[src/rtl/uart_tx_arbiter.sv]
// -----------------------------------------------------------------------------
// uart_tx_arbiter
//
// Lets NUM_REQ byte requesters share a single UART transmitter. Requesters are
// served round-robin. A requester that sends a byte with req_last=0 locks the
// grant, so its next byte follows without interleaving. A locked requester
// that stalls in IDLE for LOCK_TIMEOUT cycles loses the lock. If the UART never
// raises tx_busy after a start pulse, the arbiter gives up after BUSY_TIMEOUT
// cycles and sets a sticky error flag.
//
// Ports
//   clk          in   1            system clock, rising edge
//   rst          in   1            asynchronous, active-high reset
//   req_valid    in   NUM_REQ      requester i has a byte available
//   req_data     in   8*NUM_REQ    byte of requester i at [8*i+7:8*i]
//   req_last     in   NUM_REQ      byte ends the requester's packet
//   req_ready    out  NUM_REQ      one-cycle pulse: byte of requester i taken
//   tx_start     out  1            one-cycle start pulse to the UART TX core
//   tx_data      out  8            byte to the UART, held until the next grant
//   tx_busy      in   1            UART TX busy flag
//   grant_valid  out  1            a requester holds the grant
//   grant_id     out  IDW          index of the current / last granted requester
//   err_timeout  out  1            sticky: tx_busy never rose after tx_start
// -----------------------------------------------------------------------------
module uart_tx_arbiter #(
    parameter  int NUM_REQ      = 4,
    parameter  int BUSY_TIMEOUT = 16,
    parameter  int LOCK_TIMEOUT = 1024,
    localparam int IDW          = (NUM_REQ > 2) ? $clog2(NUM_REQ) : 1
) (
    input  logic                 clk,
    input  logic                 rst,
    input  logic [NUM_REQ-1:0]   req_valid,
    input  logic [8*NUM_REQ-1:0] req_data,
    input  logic [NUM_REQ-1:0]   req_last,
    output logic [NUM_REQ-1:0]   req_ready,
    output logic                 tx_start,
    output logic [7:0]           tx_data,
    input  logic                 tx_busy,
    output logic                 grant_valid,
    output logic [IDW-1:0]       grant_id,
    output logic                 err_timeout
);

    localparam int BCW = $clog2(BUSY_TIMEOUT + 1);
    localparam int LCW = $clog2(LOCK_TIMEOUT + 1);
    localparam logic [BCW-1:0] BUSY_LAST = BCW'(BUSY_TIMEOUT - 1);
    localparam logic [LCW-1:0] LOCK_LAST = LCW'(LOCK_TIMEOUT - 1);

    typedef enum logic [1:0] {
        S_IDLE,
        S_LAUNCH,
        S_WAIT_BUSY,
        S_WAIT_DONE
    } state_t;

    state_t               state_q,       state_d;
    logic [IDW-1:0]       rr_ptr_q,      rr_ptr_d;      // highest-priority index
    logic                 lock_q,        lock_d;
    logic                 grant_valid_q, grant_valid_d;
    logic [IDW-1:0]       grant_id_q,    grant_id_d;
    logic [NUM_REQ-1:0]   req_ready_q,   req_ready_d;
    logic                 tx_start_q,    tx_start_d;
    logic [7:0]           tx_data_q,     tx_data_d;
    logic                 err_q,         err_d;
    logic [BCW-1:0]       busy_cnt_q,    busy_cnt_d;
    logic [LCW-1:0]       idle_cnt_q,    idle_cnt_d;

    logic                 win_found;
    logic [IDW-1:0]       win_id;

    // Index following id, wrapping at NUM_REQ (which need not be a power of 2).
    function automatic logic [IDW-1:0] next_id(input logic [IDW-1:0] id);
        return (int'(id) == NUM_REQ - 1) ? '0 : id + IDW'(1);
    endfunction

    // Arbitration: a held lock restricts eligibility to the locked requester;
    // otherwise pick the first valid requester at or after the rr pointer.
    always_comb begin
        win_found = 1'b0;
        win_id    = '0;
        if (lock_q) begin
            win_found = req_valid[grant_id_q];
            win_id    = grant_id_q;
        end else begin
            for (int i = 0; i < NUM_REQ; i++) begin
                if (!win_found && req_valid[(int'(rr_ptr_q) + i) % NUM_REQ]) begin
                    win_found = 1'b1;
                    win_id    = IDW'((int'(rr_ptr_q) + i) % NUM_REQ);
                end
            end
        end
    end

    // Next-state and output logic.
    // NOTE: every _d is given its hold value before the case statement, so no
    // path through the block leaves a signal unassigned and no latch is inferred.
    always_comb begin
        state_d       = state_q;
        rr_ptr_d      = rr_ptr_q;
        lock_d        = lock_q;
        grant_valid_d = grant_valid_q;
        grant_id_d    = grant_id_q;
        req_ready_d   = '0;
        tx_start_d    = 1'b0;
        tx_data_d     = tx_data_q;
        err_d         = err_q;
        busy_cnt_d    = busy_cnt_q;
        idle_cnt_d    = idle_cnt_q;

        case (state_q)
            S_IDLE: begin
                if (!tx_busy && win_found) begin
                    req_ready_d[win_id] = 1'b1;
                    tx_start_d          = 1'b1;
                    tx_data_d           = req_data[8*int'(win_id) +: 8];
                    grant_id_d          = win_id;
                    grant_valid_d       = 1'b1;
                    lock_d              = ~req_last[win_id];
                    idle_cnt_d          = '0;
                    state_d             = S_LAUNCH;
                end else if (lock_q && !req_valid[grant_id_q]) begin
                    // Locked requester has gone quiet: drop the lock after
                    // LOCK_TIMEOUT stalled cycles so others are not starved.
                    if (idle_cnt_q == LOCK_LAST) begin
                        lock_d        = 1'b0;
                        grant_valid_d = 1'b0;
                        rr_ptr_d      = next_id(grant_id_q);
                        idle_cnt_d    = '0;
                    end else begin
                        idle_cnt_d = idle_cnt_q + LCW'(1);
                    end
                end
            end

            S_LAUNCH: begin
                busy_cnt_d = '0;
                state_d    = S_WAIT_BUSY;
            end

            S_WAIT_BUSY: begin
                if (tx_busy) begin
                    state_d = S_WAIT_DONE;
                end else if (busy_cnt_q == BUSY_LAST) begin
                    // UART never acknowledged; abandon the byte and the packet.
                    err_d         = 1'b1;
                    lock_d        = 1'b0;
                    grant_valid_d = 1'b0;
                    rr_ptr_d      = next_id(grant_id_q);
                    state_d       = S_IDLE;
                end else begin
                    busy_cnt_d = busy_cnt_q + BCW'(1);
                end
            end

            S_WAIT_DONE: begin
                if (!tx_busy) begin
                    state_d = S_IDLE;
                    if (!lock_q) begin
                        grant_valid_d = 1'b0;
                        rr_ptr_d      = next_id(grant_id_q);
                    end
                end
            end

            default: state_d = S_IDLE;
        endcase
    end

    // NOTE: state registers use non-blocking assignments so every register
    // samples the values from before this clock edge, independent of order.
    always_ff @(posedge clk or posedge rst) begin
        if (rst) begin
            state_q       <= S_IDLE;
            rr_ptr_q      <= '0;
            lock_q        <= 1'b0;
            grant_valid_q <= 1'b0;
            grant_id_q    <= '0;
            req_ready_q   <= '0;
            tx_start_q    <= 1'b0;
            tx_data_q     <= '0;
            err_q         <= 1'b0;
            busy_cnt_q    <= '0;
            idle_cnt_q    <= '0;
        end else begin
            state_q       <= state_d;
            rr_ptr_q      <= rr_ptr_d;
            lock_q        <= lock_d;
            grant_valid_q <= grant_valid_d;
            grant_id_q    <= grant_id_d;
            req_ready_q   <= req_ready_d;
            tx_start_q    <= tx_start_d;
            tx_data_q     <= tx_data_d;
            err_q         <= err_d;
            busy_cnt_q    <= busy_cnt_d;
            idle_cnt_q    <= idle_cnt_d;
        end
    end

    assign req_ready   = req_ready_q;
    assign tx_start    = tx_start_q;
    assign tx_data     = tx_data_q;
    assign grant_valid = grant_valid_q;
    assign grant_id    = grant_id_q;
    assign err_timeout = err_q;

endmodule

[config.mk]
export PLATFORM = asap7
export DESIGN_NAME = uart_tx_arbiter
export DESIGN_NICKNAME = d
export VERILOG_FILES = /design/src/rtl/uart_tx_arbiter.sv
export SDC_FILE = /design/constraint.sdc
export NUM_CORES = 1
export LEC_CHECK = 0
export ABC_AREA = 1
export BUFFER_PORTS_ARGS = -buffer_cell BUFx2_ASAP7_75t_R
export CELL_PAD_IN_SITES_DETAIL_PLACEMENT = 1
export CELL_PAD_IN_SITES_GLOBAL_PLACEMENT = 1
export CORE_UTILIZATION = 45
export CORNER = BC
export DETAILED_ROUTE_END_ITERATION = 16
export GPL_TIMING_DRIVEN = 0
export PLACE_DENSITY = 0.81
export SYNTH_ARGS = -nofsm -noshare
export SYNTH_HDL_FRONTEND = slang
export SYNTH_SLANG_ARGS = --single-unit
[constraint.sdc]
# times in ps, capacitances in fF
create_clock -name clk -period 280 [get_ports clk]
set_input_delay 28 -clock clk [delete_from_list [all_inputs] [get_ports clk]]
set_output_delay 28 -clock clk [all_outputs]
set_load 0.5 [all_outputs]
---- Yosys cells after proc, flatten, opt, wreduce, memory -nomap -nowiden ----
Index checks and enable logic that the tools add are counted.
word-level totals
  flip-flop bits (word level) ............. 38
  input bits .............................. 43
  output and inout bits ................... 17
operators by class
  $add $sub $neg .......................... 6
  order comparisons ....................... 7
  equal/unequal tests ..................... 18
  shift-type cells ........................ 1
  mux-type cells .......................... 64
  bitwise operators ....................... 5
  reductions and logical operators ........ 27
operator list
  operator                                             number
  two-way mux 2 bit                                    17
  two-way mux 11 bit                                   3
  variable part select 32 x 6 -> 8 bit                 1
  two-way mux 1 bit                                    28
  inequality test 2 bit (second input constant)        9
  binary-select mux 1 bit (select 2 bit)               6
  < comparator 3 x 4 -> 1 bit (second input constant)  3
  adder 11 x 1 -> 11 bit (second input constant)       1
  == test 11 x 10 -> 1 bit (second input constant)     1
  two-way mux 5 bit                                    2
  case mux 5 bit (2 select lines)                      1
  < comparator 2 x 3 -> 1 bit (second input constant)  3
  inequality test 3 bit (second input constant)        3
  AND reduction 3 bit                                  3
  two-way mux 4 bit                                    2
  case mux 2 bit (4 select lines)                      1
  AND reduction 8 bit                                  1
  AND reduction 7 bit                                  1
  logical AND 1 bit                                    6
  case mux 2 bit (3 select lines)                      1
  nonzero test 2 bit                                   3
  OR reduction 2 bit                                   3
  adder 5 x 1 -> 5 bit (second input constant)         1
  == test 5 x 4 -> 1 bit (second input constant)       1
  15 further kinds                                     27

---- Longest topological paths before layout ----
  depth after elaboration ................. 23
  depth in mapped cells ................... 14

---- Worst setup path before layout ----
No wires, ideal clock.
  kind .................................... reg-to-reg
  from .................................... reg rr_ptr_q[0]
  to ...................................... reg tx_data_q[1] (netlist: tx_data[1])
  setup time .............................. 15.0 ps
  data arrival time ....................... 249.0 ps
  data required time ...................... 265.0 ps
  setup slack ............................. 16.0 ps
  stages on the path, launching flop included .. 13
  buffers on the path ..................... 2
  cell sequence ........................... DFFASRHQNx1 -> BUFx12f -> XNOR2x1 -> OAI21x1 -> AOI21x1 -> OAI21x1 -> INVx1 -> AOI21x1 -> BUFx6f -> NAND2x1 -> NAND2x1 -> AOI21x1 -> AOI21x1
on the way
  word-level cells in the longest chain between the ends .. 18
  elaborated cells on any way between the ends .. 36
  classes of those cells .................. add/sub (3); shift (1); mux (24); reduce/logical (8)
ends and longest elaborated chain
  element                                                                        line  source
  start: declaration                                                             58    logic [IDW-1:0] rr_ptr_q, rr_ptr_d;
  start signal: assignment                                                       187   rr_ptr_q <= rr_ptr_d;
  parallel branches: the longest is 18 deep, another holds adder 2 x 1 -> 2 bit  -
  end signal: assignment                                                         193   tx_data_q <= tx_data_d;
  end: declaration                                                               64    logic [7:0] tx_data_q, tx_data_d;
Several ways; the timed one is not identified. The select of a mux whose other input is x is not followed.
A chain may end at the register's enable or synchronous reset.

---- Final worst setup path ----
  from .................................... reg rr_ptr_q[0]
  to ...................................... reg tx_data_q[7] (netlist: tx_data[7])
The elaborated chain is that of the path after synthesis.

==> results.md <==
* Outcome: finished, final reports clean
* Row count at 36
* Pre-Repair DR Iteration Count at 2
* Synth cell count leaders: NAND2x1, INVx1, NOR2x1
* Area share of the largest cell type after synthesis at roughly a third
* Worst EP arrival at 303 ps
* CP Cell Sequence: BUFx6f, BUFx12f, XNOR2x1, NOR2x2, OAI21x1, NOR2x1, INVx1, AOI21x1, NAND2x2, NOR2x1, AOI21x1, AOI21x1
* Hold Path Depth at 3
* # fillers at 767
* CP most frequent cell: AOI21x1
* Net count, final at around 510
* Worst R2R Start: rr_ptr_q[0]$_DFFE_PP0P_
* Number of global-route vias before repair at 3,176
* H-tree Lvls at 2
* Largest delay contributor family on the critical path: simple AND/OR/NAND/NOR gates
* Slowest cell on the critical path: DFFASRHQNx1
* Average size of a mapped cell at about 0.12 sq um
* Synth area leaders: DFFASRHQNx1, NAND2x1, AOI21x1
* Maximum number of pins on one net before global-route repair at 39
* IO buf count at 59
* Skew final at 4.08 ps
* Initial Util at ~46%
* WS Path Type: flop to flop
* Initial drt markers at 48
* M2 Routed Length at 336 microns
* Crit path launch type: flop
* Final cycle utilization of the critical path at 95.2%
* Antenna diodes at 0
* Clock Sinks at 38
* Hold Crit Class: input pin to flop
* GP Congestion at 0.533
* Power Density at between 30,000 and 40,000 mW/mm^2
* First-pass GRT wire length at 1.48 mm
* FFs w/ async S/R, synth at 100%
* R2r setup slk at 13 ps
* Slew @ Worst Pin at approximately 240 ps
* PnR Total Power at between 1500 and 2000 uW
* All-Layer GR Usage at 8.20%
* Seq cells post-synth at 38
* Top-count cell post-synth: NAND2x1
* Fin cells at 544
* Synthesized area at about 44 sq um
* Cts bufs inserted at 5
* Vias per cell at ~5.8
* Cells after DPL at 526
* Register area share after synthesis at 32.7%
* Synth Instances at 358
* Max cap viols at 0
* Flip-flop and latch area at approximately 14 sq um
* Fin util at 56.3%
* WL/cell at 1.62 microns
* Critical path capture point type: flop
* Hold Crit Start: req_last[3]
* FF-to-FF End: tx_data[7]$_DFFE_PP0P_
* Yosys warnings at 1
* Clk Latency, worst-skew pair at ~40 ps
* Worst path bufs/invs at 3
* Core box area at approximately 96 sq um
* Final hold vios at 0
* M4 WL post-DR at 80 microns
* CTS max path bufs at 2
* Post-place setup slack at -8.07 ps
* Area Overhead vs Synth at 21.9%
* Die height at 11.9 microns
* Slew Limit Fails at 0
* Static Leakage at 0.0278 uW
* Clock Pin Slew Worst Setup and Hold Paths at 28 ps
* DR vias at 3,164
* Synth cell types at 30
* DIE AREA at 142 sq um
* DPL Wire Length at 732 microns
* DR WL M3 at 442 microns
* Worst Hold End: lock_q$_DFFE_PP0P_
* RSZ-0062 raised after global routing: false
* CTS tree: done
* Boundary Pins at 60
* Overflow after GRT at 0
* Share of cells above drive strength 1 at 26.5%
* Finish-stage setup viols at 0
* Final WL at 883 microns
* FMAX at 3750 MHz
* Residual DRC at 0
* Area leader, netlist: DFFASRHQNx1
* CP Depth at 12
* CP required at around 320 ps
* Root Driver: BUFx2
* Prevailing post-synth register cell: DFFASRHQNx1
* Maximum VDD drop at 9.57 mV
* Antenna viol nets, final at 0
* Min Tclk post-route at about 270 ps
* Multi-input gate area at 25.5 sq um
* Final worst slack at 13.4 ps
* Cells on worst reg2reg path at 12
* TNS Setup at 0 ps
* Crit-path max cell delay at 46 ps
* Slew margin rel. at 26.1%
* Crit path max fanout at 10
* Die extent in x at roughly 12 microns
[where the power goes]
group | switching [uW] | internal (uW)
Clock | 71.5 | 44.3
Sequential | 59.0 | 290
Combinational | 814 | 522
[repair_timing]
action                                  in CTS  in global routing
pin swaps                                    1                  3
hold buffers                                 3                  0
hold endpoints to repair                     3                  0
endpoints found under the setup margin      17                 17
resized for setup                            0                  1
setup buffers                                3                  4
[flip-flops by register name, summed over array words and instances, names as in the netlist]
register,cells
tx_data,8
busy_cnt_q,5
rr_ptr_q,2
tx_start,1
grant_id,2
lock_q,1
grant_valid,1
err_timeout,1
idle_cnt_q,11
state_q,2
req_ready,4
[worst register-to-register path, stage delays in order, from the launching register on]
cell and delay (ps):
DFFASRHQNx1 46, BUFx6f 18, BUFx12f 17, XNOR2x1 24, NOR2x2 21, OAI21x1 19, NOR2x1 16, INVx1 11
AOI21x1 30, NAND2x2 32, NOR2x1 13, AOI21x1 12, AOI21x1 8
[final cells by class]
class | instances | area share [%]
Multi-Input combinational cell | 251 | 47.4
Sequential cell | 38 | 26.8
Timing Repair Buffer | 69 | 9.66
Inverter | 57 | 4.80
Tap cell | 72 | 3.91
Tie cell | 38 | 3.09
Buffer | 11 | 3.01
Clock buffer | 6 | 1.00
Clock inverter | 2 | 0.271
[kinds of logic (layout without fill, tap and decap cells)]
| family | Yosys count | after routing | share of synthesized area, % |
|---|---|---|---|
| DFF | 38 | 38 | 32.7 |
| other | 1 | 38 | 0.0992 |
| buffers and inverters | 68 | 145 | 9.52 |
| AOI/OAI and AO/OA | 83 | 83 | 21.0 |
| xor gates and xnor gates | 8 | 8 | 2.94 |
| and+or+nand+nor | 160 | 160 | 33.8 |
[how the worst max path moves through the flow]
stage | startpoint | endpoint | slack (ps)
4_1_cts | rr_ptr_q[0]$_DFFE_PP0P_ | tx_data[4]$_DFFE_PP0P_ | 4
2_1_floorplan | rr_ptr_q[0]$_DFFE_PP0P_ | tx_data[1]$_DFFE_PP0P_ | 16
6_report | rr_ptr_q[0]$_DFFE_PP0P_ | tx_data[7]$_DFFE_PP0P_ | 13
3_5_place_dp | rr_ptr_q[0]$_DFFE_PP0P_ | lock_q$_DFFE_PP0P_ | -8
3_3_place_gp | rr_ptr_q[0]$_DFFE_PP0P_ | lock_q$_DFFE_PP0P_ | -7
5_1_grt | rr_ptr_q[0]$_DFFE_PP0P_ | tx_data[7]$_DFFE_PP0P_ | 1
[routing by layer]
| metal | part of all wire (%) | track usage, % | vias up |
|---|---|---|---|
| M7 | 0 | 0 | - |
| M5 | 2.6 | 2.10 | 0 |
| M3 | 50 | 16.9 | 113 |
| M6 | 0 | 0 | 0 |
| M1 | - | - | 1298 |
| M4 | 9.1 | 3.82 | 27 |
| M2 | 38 | 17.2 | 1726 |
[per-stage QoR]
step / hold WS [ps] / area (sq um)
finish: 3.14 / 53.7
global route: 0.687 / 53.7
CTS: 1.95 / 53.3
detailed placement: 38.5 / 52.1
global placement: 37.8 / 52.1
floorplan: 29.6 / 45.7
[placed cells by master, fill, tap and decap left out]
| master | count |
|---|---|
| AOI22x1 | 1 |
| OR3x1 | 2 |
| BUFx12f | 3 |
| BUFx3 | 7 |
| TIEHIx1 | 38 |
| AO32x1 | 1 |
| INVx3 | 2 |
| AND3x1 | 10 |
| XOR2x2 | 7 |
| OR4x1 | 1 |
| OAI22x1 | 1 |
| INVx1 | 55 |
| AO221x1 | 1 |
| AND2x2 | 13 |
| OAI21x1 | 26 |
| XNOR2x1 | 1 |
| NOR3x1 | 1 |
| NAND3x1 | 4 |
| OR2x2 | 1 |
| AO21x1 | 16 |
| NOR2x2 | 4 |
| BUFx6f | 3 |
| BUFx2 | 70 |
| NOR2x1 | 42 |
| NAND2x2 | 6 |
| OA21x2 | 4 |
| BUFx8 | 1 |
| AOI21x1 | 33 |
| BUFx4f | 2 |
| INVx4 | 2 |
| NAND2x1 | 76 |
| DFFASRHQNx1 | 38 |
(Power assumes the default switching activity.)
